**src/rtl/pipeline_shift_controller_pkg.sv**
```systemverilog
// Shared definitions for the pipeline shift controller: controller state
// encoding and a constant-foldable ceiling-log2 helper for counter widths.
package pipeline_shift_controller_pkg;

  typedef enum logic [1:0] {
    ST_FLUSH   = 2'd0,
    ST_RUN     = 2'd1,
    ST_DRAIN   = 2'd2,
    ST_DRAINED = 2'd3
  } ctrl_state_e;

  // Smallest width w such that 2**w >= value.
  function automatic int clog2(input int value);
    int width;
    width = 0;
    while ((1 << width) < value) width = width + 1;
    return width;
  endfunction

endpackage

```
**src/rtl/pipeline_shift_controller_if.sv**
```systemverilog
// Control/handshake bundle between the pipeline shift controller and its
// environment (upstream producer, downstream consumer, datapath controls).
//
// Handshake semantics: a word moves on a side only in a cycle where both its
// valid and its ready are high at the rising clock edge. input_valid must not
// depend on input_ready; output_ready may be driven freely. A word offered
// with input_valid while input_ready is low is simply not taken that cycle.
interface pipeline_shift_controller_if
  import pipeline_shift_controller_pkg::*;
#(
  parameter int PIPE_DEPTH = 4
);

  localparam int COUNT_WIDTH = clog2(PIPE_DEPTH + 1);

  logic                   input_valid;
  logic                   input_ready;
  logic                   output_valid;
  logic                   output_ready;
  logic                   flush;
  logic                   drain_request;
  logic                   drained;
  logic                   pipe_clock_enable;
  logic                   pipe_clear;
  logic [COUNT_WIDTH-1:0] occupancy;
  logic                   busy;
  ctrl_state_e            state;

  // Environment side: drives requests, observes controller outputs.
  modport master (
    output input_valid, output_ready, flush, drain_request,
    input  input_ready, output_valid, drained, pipe_clock_enable,
    input  pipe_clear, occupancy, busy, state
  );

  // Controller side.
  modport slave (
    input  input_valid, output_ready, flush, drain_request,
    output input_ready, output_valid, drained, pipe_clock_enable,
    output pipe_clear, occupancy, busy, state
  );

endinterface

```
**src/rtl/pipeline_valid_tracker.sv**
```systemverilog
// Valid-bit shadow of the controlled datapath: one bit per stage, shifted
// with the datapath's clock enable and zeroed with its clear.
module pipeline_valid_tracker #(
  parameter int DEPTH = 4
) (
  input  logic clock,
  input  logic reset_n,
  input  logic enable_i,
  input  logic clear_i,
  input  logic in_i,
  output logic last_o
);

  logic [DEPTH-1:0] valid_q;
  logic [DEPTH-1:0] valid_d;

  // Next shift value: new bit enters at stage 0, others move one stage on.
  generate
    if (DEPTH == 1) begin : g_single
      always_comb valid_d = in_i;
    end else begin : g_multi
      always_comb valid_d = {valid_q[DEPTH-2:0], in_i};
    end
  endgenerate

  // Shift register; clear wins over enable, reset is asynchronous.
  always_ff @(posedge clock or negedge reset_n) begin
    if (!reset_n) begin
      valid_q <= '0;
    end else if (clear_i) begin
      valid_q <= '0;
    end else if (enable_i) begin
      valid_q <= valid_d;
    end
  end

  assign last_o = valid_q[DEPTH-1];

endmodule

```
**src/rtl/pipeline_shift_controller.sv**
```systemverilog
// Valid/ready flow controller for a fixed-depth register pipeline. Produces
// the datapath clock enable and clear, tracks stage validity and occupancy,
// and sequences flush and drain requests. Data words never pass through here.
module pipeline_shift_controller
  import pipeline_shift_controller_pkg::*;
#(
  parameter int PIPE_DEPTH = 4
) (
  input  logic                         clock,
  input  logic                         reset_n,
  pipeline_shift_controller_if.slave   bus
);

  localparam int COUNT_WIDTH = clog2(PIPE_DEPTH + 1);

  generate
    if (PIPE_DEPTH < 1) begin : g_bad_depth
      $error("pipeline_shift_controller: PIPE_DEPTH must be at least 1");
    end
  endgenerate

  ctrl_state_e            state_q;
  logic [COUNT_WIDTH-1:0] occupancy_q;
  logic [COUNT_WIDTH-1:0] occupancy_d;
  logic                   last_valid;
  logic                   shifting_state;
  logic                   clock_enable;
  logic                   ready;
  logic                   out_valid;
  logic                   accept;
  logic                   deliver;

  // Stall and handshake decode. The whole pipe advances only when the last
  // stage is empty or being consumed, so bubbles are never collapsed.
  always_comb begin
    shifting_state = (state_q == ST_RUN) || (state_q == ST_DRAIN);
    clock_enable   = shifting_state && !bus.flush && (!last_valid || bus.output_ready);
    ready          = clock_enable && (state_q == ST_RUN) && !bus.drain_request;
    out_valid      = last_valid && !bus.flush && (state_q != ST_FLUSH);
    accept         = ready && bus.input_valid;
    deliver        = out_valid && bus.output_ready;
  end

  // Occupancy next value: +1 per accepted word, -1 per delivered word.
  always_comb begin
    occupancy_d = occupancy_q;
    if (accept && !deliver) begin
      occupancy_d = occupancy_q + 1'b1;
    end else if (!accept && deliver) begin
      occupancy_d = occupancy_q - 1'b1;
    end
  end

  // Controller FSM together with the occupancy counter it gates on.
  always_ff @(posedge clock or negedge reset_n) begin
    if (!reset_n) begin
      state_q     <= ST_FLUSH;
      occupancy_q <= '0;
    end else begin
      case (state_q)
        ST_FLUSH: begin
          occupancy_q <= '0;
          state_q     <= ST_RUN;
        end
        ST_RUN: begin
          occupancy_q <= occupancy_d;
          if (bus.flush) begin
            state_q <= ST_FLUSH;
          end else if (bus.drain_request) begin
            state_q <= ST_DRAIN;
          end
        end
        ST_DRAIN: begin
          occupancy_q <= occupancy_d;
          if (bus.flush) begin
            state_q <= ST_FLUSH;
          end else if (occupancy_q == '0) begin
            state_q <= ST_DRAINED;
          end
        end
        ST_DRAINED: begin
          if (bus.flush) begin
            state_q <= ST_FLUSH;
          end else if (!bus.drain_request) begin
            state_q <= ST_RUN;
          end
        end
        default: begin
          state_q <= ST_FLUSH;
        end
      endcase
    end
  end

  pipeline_valid_tracker #(
    .DEPTH (PIPE_DEPTH)
  ) u_valid_tracker (
    .clock    (clock),
    .reset_n  (reset_n),
    .enable_i (clock_enable),
    .clear_i  (state_q == ST_FLUSH),
    .in_i     (accept),
    .last_o   (last_valid)
  );

  assign bus.pipe_clock_enable = clock_enable;
  assign bus.pipe_clear        = (state_q == ST_FLUSH);
  assign bus.input_ready       = ready;
  assign bus.output_valid      = out_valid;
  assign bus.drained           = (state_q == ST_DRAINED);
  assign bus.occupancy         = occupancy_q;
  assign bus.busy              = (occupancy_q != '0) || (state_q != ST_RUN);
  assign bus.state             = state_q;

endmodule

```
**src/flat_wrapper.sv**
```systemverilog
// flat-port wrapper written by rule: the top's interface ports become plain ports
module pipeline_shift_controller_flat import pipeline_shift_controller_pkg::*;
#(
  parameter int PIPE_DEPTH = 4
)
  (clock, reset_n, bus_input_valid, bus_output_ready, bus_flush, bus_drain_request, bus_input_ready, bus_output_valid, bus_drained, bus_pipe_clock_enable, bus_pipe_clear, bus_occupancy, bus_busy, bus_state);
  pipeline_shift_controller_if #(.PIPE_DEPTH(PIPE_DEPTH)) bus_i ();
  input  logic clock;
  input  logic reset_n;
  input wire logic [$bits(bus_i.input_valid)-1:0] bus_input_valid;
  input wire logic [$bits(bus_i.output_ready)-1:0] bus_output_ready;
  input wire logic [$bits(bus_i.flush)-1:0] bus_flush;
  input wire logic [$bits(bus_i.drain_request)-1:0] bus_drain_request;
  output wire logic [$bits(bus_i.input_ready)-1:0] bus_input_ready;
  output wire logic [$bits(bus_i.output_valid)-1:0] bus_output_valid;
  output wire logic [$bits(bus_i.drained)-1:0] bus_drained;
  output wire logic [$bits(bus_i.pipe_clock_enable)-1:0] bus_pipe_clock_enable;
  output wire logic [$bits(bus_i.pipe_clear)-1:0] bus_pipe_clear;
  output wire logic [$bits(bus_i.occupancy)-1:0] bus_occupancy;
  output wire logic [$bits(bus_i.busy)-1:0] bus_busy;
  output wire logic [$bits(bus_i.state)-1:0] bus_state;
  assign bus_i.input_valid = bus_input_valid;
  assign bus_i.output_ready = bus_output_ready;
  assign bus_i.flush = bus_flush;
  assign bus_i.drain_request = bus_drain_request;
  assign bus_input_ready = bus_i.input_ready;
  assign bus_output_valid = bus_i.output_valid;
  assign bus_drained = bus_i.drained;
  assign bus_pipe_clock_enable = bus_i.pipe_clock_enable;
  assign bus_pipe_clear = bus_i.pipe_clear;
  assign bus_occupancy = bus_i.occupancy;
  assign bus_busy = bus_i.busy;
  assign bus_state = bus_i.state;
  pipeline_shift_controller #(.PIPE_DEPTH(PIPE_DEPTH)) u_core (.clock(clock), .reset_n(reset_n), .bus(bus_i));
endmodule
```
**config.mk**
```make
export PLATFORM = ihp-sg13g2
export DESIGN_NAME = pipeline_shift_controller_flat
export DESIGN_NICKNAME = d
export VERILOG_FILES = /design/src/rtl/pipeline_shift_controller_pkg.sv /design/src/rtl/pipeline_shift_controller_if.sv /design/src/rtl/pipeline_valid_tracker.sv /design/src/rtl/pipeline_shift_controller.sv /design/src/flat_wrapper.sv
export SDC_FILE = /design/constraint.sdc
export NUM_CORES = 1
export LEC_CHECK = 0
export BUFFER_PORTS_ARGS = -buffer_cell sg13g2_buf_2
export CAP_MARGIN = 20
export CORE_AREA = 25 25 88 91
export CTS_BUF_LIST = sg13g2_buf_4 sg13g2_buf_8
export CTS_CLUSTER_DIAMETER = 200
export DETAILED_ROUTE_END_ITERATION = 10
export DIE_AREA = 0 0 113 116
export PLACE_DENSITY = 0.52
export RECOVER_POWER = 25
export SETUP_SLACK_MARGIN = 0.5
export SLEW_MARGIN = 10
export SYNTH_ARGS = -nofsm -noshare
export SYNTH_HDL_FRONTEND = slang
export SYNTH_SLANG_ARGS = --single-unit
export TNS_END_PERCENT = 20
```
**constraint.sdc**
```tcl
create_clock -name clock -period 1.85 [get_ports clock]
set_clock_uncertainty 0.15 [all_clocks]
set_input_delay 0.37 -clock clock [delete_from_list [all_inputs] [get_ports clock]]
set_output_delay 0.37 -clock clock [all_outputs]
set_load 0.01 [all_outputs]
```
**ihp-sg13g2_excerpts/config.mk**
```make
# Excerpt of ihp-sg13g2/config.mk
# The design's config.mk overrides what is set with ?=.
export DONT_USE_CELLS += \
sg13g2_lgcp_1 \
sg13g2_sighold \
sg13g2_slgcp_1 \
sg13g2_dfrbp_2
export IO_PLACER_V ?= Metal2
export IO_PLACER_H ?= Metal3
export MIN_ROUTING_LAYER    ?= Metal2
export MAX_ROUTING_LAYER    ?= Metal5
```
**ihp-sg13g2_excerpts/tech.lef**
```lef
# Excerpt of ihp-sg13g2/lef/sg13g2_tech.lef
LAYER Metal2
  TYPE ROUTING ;
  DIRECTION VERTICAL ;
  PITCH 0.48 ;
  WIDTH 0.20 ;
END Metal2
LAYER Metal3
  TYPE ROUTING ;
  DIRECTION HORIZONTAL ;
  PITCH 0.42 ;
  WIDTH 0.20 ;
END Metal3
LAYER Metal4
  TYPE ROUTING ;
  DIRECTION VERTICAL ;
  PITCH 0.48 ;
  WIDTH 0.20 ;
END Metal4
LAYER Metal5
  TYPE ROUTING ;
  DIRECTION HORIZONTAL ;
  PITCH 0.42 ;
  WIDTH 0.20 ;
END Metal5
# Excerpt of ihp-sg13g2/lef/sg13g2_stdcell.lef
SITE CoreSite
  CLASS CORE ;
  SIZE 0.48 BY 3.78 ;
END CoreSite
```
**ihp-sg13g2_excerpts/setRC.tcl**
```tcl
# Excerpt of ihp-sg13g2/setRC.tcl
# Resistance in kohm and capacitance in pF, per um of wire. Final timing uses extracted values instead.
set_layer_rc -layer Metal2 -resistance 2.53519E-03 -capacitance 1.69121E-04
set_layer_rc -layer Metal3 -resistance 1.54329E-03 -capacitance 1.82832E-04
set_layer_rc -layer Metal4 -resistance 6.31424E-04 -capacitance 1.66454E-04
set_layer_rc -layer Metal5 -resistance 6.84051E-04 -capacitance 8.57431E-05
set_wire_rc -signal -resistance 2.07259E-03 -capacitance 1.73072E-04
set_wire_rc -clock -resistance 2.48603E-03 -capacitance 1.44812E-04
```
**ihp-sg13g2_excerpts/cells.lib**
```liberty
/* Parts of the Liberty data used for synthesis and timing (excerpt, values as in the source).
   Cells: for some kinds of gate, the type with the most total area after synthesis of the first
   run. It also covers part of the worst setup path after synthesis of the first run. Delay tables
   are given for some arcs of that path, cut to the rows and columns near its slews and loads. Where
   several tables fit an arc's edges, the slowest sets its delay; tables that set no delay on this
   path are left out. The other tables are samples, cut to their first index points. Everything else
   is left out. */
/* ihp-sg13g2/lib/sg13g2_stdcell_typ_1p20V_25C.lib */
library (sg13g2_stdcell_typ_1p20V_25C) {
  delay_model : table_lookup;
  capacitive_load_unit (1,pf);
  leakage_power_unit : "1pW";
  time_unit : "1ns";
  voltage_unit : "1V";
  input_threshold_pct_fall : 50;
  input_threshold_pct_rise : 50;
  nom_temperature : 25;
  nom_voltage : 1.2;
  output_threshold_pct_fall : 50;
  output_threshold_pct_rise : 50;
  slew_lower_threshold_pct_fall : 20;
  slew_lower_threshold_pct_rise : 20;
  slew_upper_threshold_pct_fall : 80;
  slew_upper_threshold_pct_rise : 80;
  operating_conditions (sg13g2_stdcell_typ_1p20V_25C) {
    process : 1;
    temperature : 25;
    voltage : 1.2;
  }
  power_lut_template (POWER_7x7ds1) {
    variable_1 : input_transition_time;
    variable_2 : total_output_net_capacitance;
  }
  lu_table_template (TIMING_DELAY_7x7ds1) {
    variable_1 : input_net_transition;
    variable_2 : total_output_net_capacitance;
  }
  power_lut_template (passive_POWER_7x1ds1) {
    variable_1 : input_transition_time;
  }
  cell (sg13g2_a21oi_1) {
    area : 9.072;
    cell_leakage_power : 114.477;
    pin (Y) {
      direction : "output";
      function : "!((A1*A2)+B1)";
    }
    pin (A1) {
      direction : "input";
      capacitance : 0.00301392;
    }
    pin (A2) {
      direction : "input";
      capacitance : 0.00304949;
    }
    pin (B1) {
      direction : "input";
      capacitance : 0.00287829;
    }
  }
  cell (sg13g2_a21oi_2) {
    area : 14.5152;
    pin (Y) {
      direction : "output";
      function : "!((A1*A2)+B1)";
      timing () {
        related_pin : "A1";
        timing_sense : negative_unate;
        timing_type : combinational;
        cell_rise (TIMING_DELAY_7x7ds1) {
          index_1 ("0.0186, 0.0966");
          index_2 ("0.001, 0.0468");
          values ( \
            "0.0426892, 0.17852", \
            "0.0672979, 0.210893" \
          );
        }
      }
    }
    pin (A1) {
      direction : "input";
      capacitance : 0.00581304;
    }
    pin (A2) {
      direction : "input";
      capacitance : 0.00608028;
    }
    pin (B1) {
      direction : "input";
      capacitance : 0.00564011;
    }
  }
  cell (sg13g2_buf_16) {
    area : 45.36;
    cell_leakage_power : 1385.39;
    pin (X) {
      direction : "output";
      function : "A";
    }
    pin (A) {
      direction : "input";
      capacitance : 0.0170499;
    }
  }
  cell (sg13g2_buf_4) {
    area : 14.5152;
    pin (X) {
      direction : "output";
      function : "A";
      timing () {
        related_pin : "A";
        timing_sense : positive_unate;
        timing_type : combinational;
        cell_fall (TIMING_DELAY_7x7ds1) {
          index_1 ("0.0186, 0.0966");
          index_2 ("0.001, 0.0936");
          values ( \
            "0.0624446, 0.126646", \
            "0.0998451, 0.165055" \
          );
        }
      }
    }
    pin (A) {
      direction : "input";
      capacitance : 0.00370215;
    }
  }
  cell (sg13g2_dfrbpq_1) {
    area : 48.9888;
    cell_leakage_power : 510.516;
    pin (Q) {
      direction : "output";
      function : "IQ";
    }
    pin (CLK) {
      direction : "input";
      capacitance : 0.00276968;
      internal_power () {
        rise_power (passive_POWER_7x1ds1) {
          index_1 ("0.0186, 0.0966, 0.174");
          values ( \
            "0.0110468, 0.0106605, 0.0106869" \
          );
        }
      }
    }
    pin (D) {
      direction : "input";
      capacitance : 0.00141962;
    }
    pin (RESET_B) {
      direction : "input";
      capacitance : 0.00508666;
    }
    ff (IQ,IQN) {
      clear : "RESET_B'";
      clocked_on : "CLK";
      next_state : "D";
    }
  }
  cell (sg13g2_nand2b_1) {
    area : 9.072;
    cell_leakage_power : 128.618;
    pin (Y) {
      direction : "output";
      function : "!(!A_N*B)";
      internal_power () {
        related_pin : "B";
        rise_power (POWER_7x7ds1) {
          index_1 ("0.0186, 0.0966");
          index_2 ("0.001, 0.0234");
          values ( \
            "0.00203708, 0.00218975", \
            "0.00189283, 0.00205823" \
          );
        }
      }
    }
    pin (A_N) {
      direction : "input";
      capacitance : 0.00224218;
    }
    pin (B) {
      direction : "input";
      capacitance : 0.00302537;
    }
  }
  cell (sg13g2_nand4_1) {
    area : 10.8864;
    pin (Y) {
      direction : "output";
      function : "!(A*B*C*D)";
      timing () {
        related_pin : "D";
        timing_sense : negative_unate;
        timing_type : combinational;
        cell_fall (TIMING_DELAY_7x7ds1) {
          index_1 ("0.0186, 0.0966");
          index_2 ("0.001, 0.0234, 0.039");
          values ( \
            "0.0829563, 0.26089, 0.383439", \
            "0.108794, 0.289985, 0.412895" \
          );
        }
      }
    }
    pin (A) {
      direction : "input";
      capacitance : 0.00287103;
    }
    pin (B) {
      direction : "input";
      capacitance : 0.00301034;
    }
    pin (C) {
      direction : "input";
      capacitance : 0.00302907;
    }
    pin (D) {
      direction : "input";
      capacitance : 0.00299934;
    }
  }
  cell (sg13g2_nor2b_1) {
    area : 9.072;
    pin (Y) {
      direction : "output";
      function : "!(A+!B_N)";
      timing () {
        related_pin : "B_N";
        timing_sense : positive_unate;
        timing_type : combinational;
        cell_rise (TIMING_DELAY_7x7ds1) {
          index_1 ("0.0186, 0.0966, 0.174");
          index_2 ("0.001, 0.0234, 0.039");
          values ( \
            "0.0718906, 0.203199, 0.292994", \
            "0.105429, 0.236985, 0.327056", \
            "0.126989, 0.258726, 0.348764" \
          );
        }
      }
    }
    pin (A) {
      direction : "input";
      capacitance : 0.00292348;
    }
    pin (B_N) {
      direction : "input";
      capacitance : 0.00226593;
    }
  }
  cell (sg13g2_or3_1) {
    area : 12.7008;
    pin (X) {
      direction : "output";
      function : "(A+B+C)";
      timing () {
        related_pin : "C";
        timing_sense : positive_unate;
        timing_type : combinational;
        cell_fall (TIMING_DELAY_7x7ds1) {
          index_1 ("0.0186, 0.0966");
          index_2 ("0.001, 0.0234, 0.039");
          values ( \
            "0.11264, 0.18736, 0.225768", \
            "0.141305, 0.216676, 0.254781" \
          );
        }
      }
    }
    pin (A) {
      direction : "input";
      capacitance : 0.00259423;
    }
    pin (B) {
      direction : "input";
      capacitance : 0.00252763;
    }
    pin (C) {
      direction : "input";
      capacitance : 0.00240308;
    }
  }
  cell (sg13g2_xor2_1) {
    area : 14.5152;
    pin (X) {
      direction : "output";
      function : "(A^B)";
      timing () {
        related_pin : "A";
        timing_sense : positive_unate;
        timing_type : combinational;
        when : "!B";
        cell_fall (TIMING_DELAY_7x7ds1) {
          index_1 ("0.0186, 0.0966");
          index_2 ("0.001, 0.0234, 0.039");
          values ( \
            "0.0876569, 0.14919, 0.184604", \
            "0.116582, 0.179129, 0.214719" \
          );
        }
      }
    }
    pin (A) {
      direction : "input";
      capacitance : 0.00574527;
    }
    pin (B) {
      direction : "input";
      capacitance : 0.00513561;
    }
  }
}
```
Yosys cells after proc, flatten, opt, wreduce, memory -nomap -nowiden
Index checks and enable logic that the tools add are counted.
Storage, ports and cells
  logic and storage cells: 52
  output and inout bits: 11
  bits in registers: 9
Cells by class
  add/sub/neg operators: 2
  eq/ne operators: 8
  reductions and logical operators: 27
  muxes and demuxes: 12
Operators with widths (number)
  $mux W2: 6
  $logic_and A1 B1 Y1: 10
  $ne A3 B3 Y1 const B: 3
  $mux W4: 2
  $pmux W2 S4: 1
  $mux W3: 2
  $pmux W3 S2: 1
  $reduce_bool A2 Y1: 3
  $logic_not A1 Y1: 5
  $eq A2 B2 Y1 const B: 2
  $add A3 B1 Y3 const B: 1
  $logic_not A3 Y1: 1
  $logic_or A1 B1 Y1: 3
  $ne A3 B1 Y1 const B: 1
  $reduce_and A3 Y1: 1
  $reduce_bool A3 Y1: 1
  $sub A3 B1 Y3 const B: 1
  $eq A2 B1 Y1 const B: 1
  $logic_not A2 Y1: 1
  $ne A2 B1 Y1 const B: 1
  $reduce_and A2 Y1: 1
  $reduce_or A2 Y1: 1

Depth between registers and ports, before layout
Gate-level depths: netlist of the first run.
  depth in word-level cells: 12
  depth in mapped cells: 6

Cells and area by module
Synthesis of the first run repeated with hierarchy kept, for this count alone.
Unflattened totals
  cell total of the unflattened synthesis: 66
  area, all modules: 977.9 um2
Modules (own cells, without submodules)
  pipeline_shift_controller: cells an instance 50, sequential area each 244.9 um2, times used 1, area an instance 680.3 um2
  pipeline_valid_tracker: cells an instance 16, sequential area each 196.0 um2, times used 1, area an instance 297.6 um2

Worst setup path after synthesis of the first run
OpenSTA, ideal clock, no wires.
  path type: input to register
  start point: input port bus_input_valid
  end point: register u_core.occupancy_q[0], in the netlist u_core.bus.occupancy[0]
  library setup time: 123 ps
  slack: 612 ps
  stages: 6
  arrival: 965 ps
  required time: 1577 ps
  path through: nor2b_1 -> nand4_1 -> buf_4 -> xor2_1 -> or3_1 -> a21oi_2
Between the ends
  longest elaborated chain between the ends: 5
  elaborated cells on any way between the ends: 8
  those cells by class: eq/ne: 1; mux: 2; reduce/logical: 5
RTL lines
  from (decl): line flat_wrapper.sv:10  | input wire logic [$bits(bus_i.input_valid)-1:0] bus_input_valid;
  $logic_and A1 B1 Y1 *: line pipeline_shift_controller.sv:40  | accept = ready && bus.input_valid;
  $logic_not A1 Y1: line pipeline_shift_controller.sv:49  | end else if (!accept && deliver) begin
  $logic_and A1 B1 Y1: line pipeline_shift_controller.sv:49
  $ne A3 B1 Y1 (no line)
  $reduce_and A2 Y1 (no line)
  to (signal assigned): line pipeline_shift_controller.sv:66  | occupancy_q <= occupancy_d;
  to (signal assigned): line pipeline_shift_controller.sv:74  | occupancy_q <= occupancy_d;
  to (decl): line pipeline_shift_controller.sv:23  | logic [COUNT_WIDTH-1:0] occupancy_q;
Every way passes the cells marked *; elsewhere a longest branch is shown, timed or not.
A chain may end at the register's enable or synchronous reset.

Worst setup path after layout of the first run
  start point: register u_core.state_q[0], in the netlist u_core.bus.state[0]
  end point: output port bus_output_valid
Between the ends
  longest elaborated chain between the ends: 2
RTL lines
  from (decl): line pipeline_shift_controller.sv:22  | ctrl_state_e state_q;
  from (signal assigned): line pipeline_shift_controller.sv:57  | state_q <= ST_FLUSH;
  from (signal assigned): line pipeline_shift_controller.sv:63  | state_q <= ST_RUN;
  from (signal assigned): line pipeline_shift_controller.sv:68  | state_q <= ST_FLUSH;
  $reduce_bool A2 Y1: line pipeline_shift_controller.sv:39  | out_valid = last_valid && !bus.flush && (state_q != ST_FLUSH);
  $logic_and A1 B1 Y1: line pipeline_shift_controller.sv:39
  to (decl): line flat_wrapper.sv:15  | output wire logic [$bits(bus_i.output_valid)-1:0] bus_output_valid;
No other way between the ends.

Use of the excerpt's cells after synthesis of the first run
Instances and area
  dfrbpq_1: number 9, area 440.9 um2
  nand2b_1: number 7, area 63.5 um2
  a21oi_1: number 6, area 54.4 um2
  buf_16: number 1, area 45.4 um2
  a21oi_2: number 2, area 29.0 um2
  buf_4: number 2, area 29.0 um2
  or3_1: number 2, area 25.4 um2
  nand4_1: number 2, area 21.8 um2
  xor2_1: number 1, area 14.5 um2
  nor2b_1: number 1, area 9.1 um2
  other types (13): number 33, area 290.2 um2
  all cells: number 66, area 1023.2 um2

Worst setup path after synthesis of the first run, arc by arc
OpenSTA, ideal clock, no wires.
Start of the path
  path type: input to register
  input arrival: 0.3700 ns
Arcs
  nor2b_1: pins B_N to Y, edge in and out rise to rise, input transition 0.0000 ns, load capacitance 0.0031 pF, arc delay 0.0763 ns, output arrival 0.4463 ns
  nand4_1: pins D to Y, edge in and out rise to fall, input transition 0.0447 ns, load capacitance 0.0036 pF, arc delay 0.1120 ns, output arrival 0.5583 ns
  buf_4: pins A to X, edge in and out fall to fall, input transition 0.0799 ns, load capacitance 0.0227 pF, arc delay 0.1070 ns, output arrival 0.6653 ns
  xor2_1: pins A to X, edge in and out fall to fall, input transition 0.0340 ns, load capacitance 0.0055 pF, arc delay 0.1057 ns, output arrival 0.7710 ns
  or3_1: pins C to X, edge in and out fall to fall, input transition 0.0554 ns, load capacitance 0.0059 pF, arc delay 0.1425 ns, output arrival 0.9135 ns
  a21oi_2: pins A1 to Y, edge in and out fall to rise, input transition 0.0431 ns, load capacitance 0.0014 pF, arc delay 0.0516 ns, output arrival 0.9651 ns
At the end point
  arrival: 0.9651 ns
  required time: 1.5768 ns
  slack: 0.6117 ns

==> results of run 1 <==
==> synth_stat cells (all sizes together) <==
cell type and n:
a21oi 8, a22oi 2, and2 2, and3 1
and4 1, buf 3, dfrbpq 9, inv 4
nand2 8, nand2b 7, nand3 3, nand4 2
nor2 2, nor2b 2, nor3 4, o21ai 4
or2 1, or3 2, xor2 1
==> per-layer routing <==
layer / vias up / track usage, % / part of all wire, %
Metal1: 282 / - / -
Metal2: 229 / 5.94 / 56
Metal3: 4 / 3.64 / 43
Metal4: 0 / 0 / 0.68
Metal5: - / 0 / 0
==> cell families (layout without fill, tap and decap cells) <==
kind of cell	Yosys count	in the layout	synth area share, %
compound gates	14	14	13.8
xor+xnor	1	1	1.42
simple gates	35	35	31.7
buf+inv	7	31	9.93
flops	9	9	43.1
==> what timing repair did <==
action | CTS | global route
setup endpoints to repair | 4 | 8
pin swaps | 1 | 2
resized for setup | 1 | 5
setup buffers | 1 | 3
==> path summary, 6_finish.rpt <==
path	from	endpoint	depth (start not counted)
max in group asynchronous	reset_n	u_core.u_valid_tracker.valid_q[2]	2
min in group asynchronous	reset_n	u_core.bus.occupancy[2]	1
setup reg to reg	u_core.bus.state[0]	u_core.bus.occupancy[1]	6
setup / recovery	u_core.bus.state[0]	bus_output_valid	4
hold reg to reg	u_core.u_valid_tracker.valid_q[1]	u_core.u_valid_tracker.valid_q[2]	2
hold / removal	u_core.u_valid_tracker.valid_q[1]	u_core.u_valid_tracker.valid_q[2]	2
==> power groups by stage <==
stage               registers [mW]  logic, mW  clock network, mW
floorplan                    0.304     0.0679                  0
global placement             0.299      0.113                  0
detailed placement           0.299      0.114                  0
CTS                          0.296      0.117              0.112
global route                 0.296      0.137              0.122
finish                       0.295      0.123              0.107
==> cells in the final DEF (no fill, tap or decap) <==
| cell | synthesis | final |
|---|---|---|
| o21ai_1 | 4 | 4 |
| nor2b_1 | 1 | 1 |
| dfrbpq_2 | 0 | 1 |
| inv_2 | 0 | 1 |
| and2_1 | 2 | 2 |
| dfrbpq_1 | 9 | 8 |
| nand2b_1 | 7 | 7 |
| and4_1 | 1 | 1 |
| a22oi_1 | 2 | 2 |
| nor2b_2 | 1 | 1 |
| nor3_1 | 4 | 3 |
| or2_2 | 1 | 1 |
| inv_4 | 1 | 1 |
| inv_1 | 3 | 3 |
| and3_1 | 1 | 1 |
| buf_1 | 0 | 6 |
| xor2_1 | 1 | 1 |
| a21oi_2 | 2 | 2 |
| nand3_1 | 3 | 3 |
| nor2_1 | 2 | 2 |
| or3_1 | 2 | 2 |
| nand2_1 | 8 | 7 |
| a21oi_1 | 6 | 6 |
| nand4_1 | 2 | 2 |
| nand2_2 | 0 | 1 |
| buf_4 | 2 | 4 |
| nor3_2 | 0 | 1 |
| buf_2 | 0 | 16 |
==> layout make-up <==
type	instances	area, sq um
Inverter	4	29.0
Sequential cell	9	443
Clock buffer	3	43.5
Multi-Input combinational cell	50	492
Clock inverter	1	5.44
Timing Repair Buffer	23	203
Fill cell	284	2790
==> sequential cells by signal, summed over array words and instances, names as in the netlist <==
signal and flops:
u_core.u_valid_tracker.valid_q 4, u_core.bus.state 2, u_core.bus.occupancy 3
==> tightest hold or removal path, delay by kind of cell (launching register included) <==
family          cells  cell delay, ns
simple gates        1            0.04
compound gates      1            0.05
flops               1            0.18
==> metrics by stage <==
step	setup slack (ns)	hold WS (ns)	total power, mW	area (sq um)
after floorplan	0.612	0.122	0.372	1020
after global placement	0.349	0.142	0.411	1120
after detailed placement	0.323	0.138	0.413	1120
after CTS	0.438	0.146	0.525	1170
after global routing	0.482	0.158	0.555	1220
final	0.532	0.144	0.525	1220
==> results.toml, run 1 <==
[power]
ir_worst_vdd_mv = 0.952
sw_frac_of_total_pct = 23.3
internal-power_uw = 402
leakage_nw = 177
clkPwrFrac_pct = 20.5
powerDensity_nw_per_um2 = 432
comb_power_share_pct = 23.4
power.switching_uw = 122
seqPwrFrac_pct = 56.1

[synthesis]
ys_warn_count = 1
synth_top_area_share_pct = 43.1
syn-instance-count = 66
netlist.top_cell.by_area = "dfrbpq_1"
syn_area_per_cell_sq_um = 15.5
synth_area_leaders = "dfrbpq_1, nand2b_1, nand2_1"
syn_area_sq_um = 1020
yosysUniqueCellTypes = 23
syn-num-nets = 72
synth-seq-cells = 9
ys_seq_area_share_pct = 43.1

[routing]
wl_um = 2190
drtAntennaViolNets = 0
viasPerCell = 5.72
vias = 515
first_iter_violations = 28
metal2Wirelength_um = 1220
drc = 0
drt_first_pass_iters = 2
dr_wl_metal3_um = 953
wl_metal4_um = 15
wl_per_cell_um = 24.3

[worst_setup_path]
cp_data_arrival_time_ns = 0.80
critical_path.slowest_cell = "dfrbpq_1"
setup.worst_path.class = "flip-flop to output pin"
path_max_fanout = 5
cp.required_ns = 1.33
cpLargestDelayFamily = "simple AND/OR/NAND/NOR gates"
slowest_delay_ns = 0.19
path_buf_inv = 2
end_kind = "output pin"
cp_common_cell = "buf_2"
crit_chain = "buf_2 -> or2_2 -> and3_1 -> buf_2"
regToRegSetupSlack_ns = 0.60
start_kind = "flip-flop"

[clocking]
numCtsBuffers = 3
clockBufferDepth = 2
clock_latency_ns = 0.17
htree_levels = 1
hold_buffers = 0
tritoncts = "done"
cts.sinks = 9
cts_root_buffer = "buf_4"
path_clk_slew_ns = 0.04

[floorplan]
n_tap_cell = 0
dieArea_sq_um = 13100
fp.dieW_um = 113
die_h_um = 116
core_area_sq_um = 4010
start_util_pct = 25.5
ios = 17
core.rowCount = 17

[timing]
hold_viol = 0
finalMaxSlewViolations = 0
layout_min_cycle_time_ns = 1.32
period_share_pct = 71.3
worst_pin_slew_ns = 0.185
final-setup-viol-count = 0
achievable-frequency_mhz = 759
relSlewSlack_pct = 92.6
fanout_violations = 0
rsz0062_at_grt = "true"
fin_tns_setup_ns = 0

[run]
drv_cap = 0

[placement]
portBuffers = 16
dp.cells = 82
globalplace.congestion = 0.493
dp_hpwl_um = 1740

[min_path]
min_path_type = "flip-flop to flip-flop"

[global_route]
groute.usage.overall_pct = 2.34
grt_remaining_overflow = 0
antenna_found_initial = 0
first_global_vias = 509
grt_max_degree = 9
grt_first_pass_wirelength_um = 3360

[run_status]
status = "finished clean"

[final_layout]
synthToLayoutAreaGrowth_pct = 18.8
nNetsFinal = 97
stdcell_count = 90
drive_above_1_share_pct = 32.2
final_util_pct = 30.3
antenna_cells = 0
Power figures use the tool's default switching activity.
==> run 2: changes to the inputs <==
Settings changed: ABC_AREA from default to 1, PLACE_DENSITY 0.52 to 0.53.
Clock period 1.85 ns to 1.13 ns, I/O delays scaled along.
==> results.toml, run 2 <==
[power]
ir_worst_vdd_mv = 2.79
powerDensity_nw_per_um2 = 992
finalPower_mw = 1.48
leakage_nw = 165

[worst_setup_path]
start_kind = "flip-flop"
regToRegSetupSlack_ns = -0.10
r2r-end = "u_core.bus.occupancy[2]"
cp_data_arrival_time_ns = 1.13
end_kind = "flip-flop"
r2r_cells = 11
path_max_fanout = 3
cp.required_ns = 1.03
setup.worst_path.class = "flip-flop to flip-flop"
rr_startpoint = "u_core.bus.state[0]"

[final_layout]
multi_input_comb_area_sq_um = 492
synthToLayoutAreaGrowth_pct = 51.1
fillerInstances = 272
final_cell_area_sq_um = 1490
drive_above_1_share_pct = 36.4
stdcell_count = 121
final_util_pct = 37.2
regMostFlops = "u_core.u_valid_tracker.valid_q"
layout_commonest_cell = "buf_1"
largest_register_ffs = 4
final_cell_mix = "buf_1, buf_2, nand3_1, inv_1, nand2_1"
nNetsFinal = 128
antenna_cells = 0
area.sequential_sq_um = 448

[timing]
final-setup-viol-count = 6
relSlewSlack_pct = 93.5
achievable-frequency_mhz = 812
worst_pin_slew_ns = 0.163
rsz0062_at_grt = "true"
layout_min_cycle_time_ns = 1.23
hold_viol = 0
fanout_violations = 0
period_share_pct = 109
setup_ws_ns = -0.102
finalMaxSlewViolations = 0

[synthesis]
ys_seq_area_share_pct = 44.7
syn-instance-count = 73
syn-num-nets = 79
synth_area_leaders = "dfrbpq_1, nand3_1, nand2_1"
synth-seq-cells = 9
syn_area_per_cell_sq_um = 13.5
synth_top_area_share_pct = 44.7
syn_area_sq_um = 987
yosysUniqueCellTypes = 21
synthTopCellsByCount = "inv_1, nand2_1, nand3_1"
ys_warn_count = 1
synth_ff_type = "dfrbpq_1"
netlist.top_cell.by_area = "dfrbpq_1"

[placement]
dp_hpwl_um = 1860
post-place-ws_ns = -0.159
dp.cells = 112
globalplace.congestion = 0.495
place_area_sq_um = 1310
portBuffers = 16

[global_route]
antenna_found_initial = 0
grt_max_degree = 7
grt_remaining_overflow = 0
groute.usage.overall_pct = 2.76
grt_first_pass_wirelength_um = 3880
first_global_vias = 613

[routing]
vias = 584
viasPerCell = 4.83
first_iter_violations = 49
wl_per_cell_um = 18.7
drt_first_pass_iters = 4
drtAntennaViolNets = 0
drc = 0
wl_um = 2260

[run_status]
violations = "setup timing"
status = "complete, but fails checks"

[min_path]
holdPathEnd = "u_core.u_valid_tracker.valid_q[1]"
hold_depth = 2
hp-start = "u_core.u_valid_tracker.valid_q[0]"
min_path_type = "flip-flop to flip-flop"

[floorplan]
core_area_sq_um = 4010
ios = 17
dieArea_sq_um = 13100
die_h_um = 116
core.rowCount = 17
n_tap_cell = 0
start_util_pct = 24.6
fp.dieW_um = 113

[clocking]
cts.sinks = 9
numCtsBuffers = 3
clockBufferDepth = 2
htree_levels = 1
clock_latency_ns = 0.17
hold_buffers = 0
tritoncts = "done"
cts_root_buffer = "buf_4"
path_clk_slew_ns = 0.04

[run]
drv_cap = 0
## run 2: worst max path at each step
stage	end	slack, ns	from	cells after the start
floorplan	u_core.bus.occupancy[2]	-0.05	u_core.bus.state[0]	9
detailed placement	u_core.bus.occupancy[1]	-0.16	bus_flush	9
CTS	u_core.bus.occupancy[2]	-0.11	u_core.bus.state[0]	11
finish	u_core.bus.occupancy[2]	-0.10	u_core.bus.state[0]	11
global route	u_core.bus.occupancy[2]	-0.23	u_core.bus.state[0]	11
global placement	u_core.bus.occupancy[1]	-0.15	bus_flush	9
## run 2: stage by stage
| stage | setup TNS, ns | hold slack, ns |
|---|---|---|
| floorplan | -0.119 | 0.122 |
| global placement | -0.886 | 0.135 |
| detailed placement | -0.892 | 0.145 |
| CTS | -0.463 | 0.134 |
| global route | -1.15 | 0.178 |
| finish | -0.373 | 0.150 |
## run 2: cells by family after synthesis
kind of cell              after synthesis  synth area share, %
xor gates and xnor gates                1                 1.47
DFF                                     9                 44.7
AOI/OAI and AO/OA                       9                 9.18
and+or+nand+nor                        41                 36.8
buffers and inverters                  13                 7.91
## run 2: timing repair
action                     in CTS  in global routing
setup buffers                   5                  0
setup endpoints to repair      20                 20
cloned                          0                  0
pin swaps                       8                  4
resized for setup              17                  3
hold endpoints to repair        0                  0
## run 2: worst max-delay path, cell delays in order (launching register included)
cell and delay (ns):
dfrbpq_2 0.20, inv_4 0.03, buf_8 0.07, nor3_2 0.12, buf_1 0.11, nand3_1 0.07
nor2b_1 0.07, nand3_1 0.07, nand2_1 0.06, nand2_1 0.06, nand2_1 0.04, nor2b_1 0.08
## run 2: metal layers
layer   vias up  wire, um  track usage [%]  part of all wire [%]
Metal1      339         -                -                     -
Metal2      236      1130             5.94                    50
Metal3        9      1090             5.15                    48
Metal4        0        34                0                   1.5
Metal5        -         0                0                     0
## run 2: layout make-up
cell class	count	share of cell area, %
multi-input combinational	51	33.0
sequential	9	30.0
timing repair buffer	44	28.0
inverter	13	5.72
clock buffer	3	2.92
clock inverter	1	0.365
## run 2: power by group
part | switching, mW | internal [mW] | total (mW)
Sequential | 0.0461 | 0.561 | 0.607
Clock | 0.0800 | 0.100 | 0.180
Combinational | 0.339 | 0.355 | 0.693
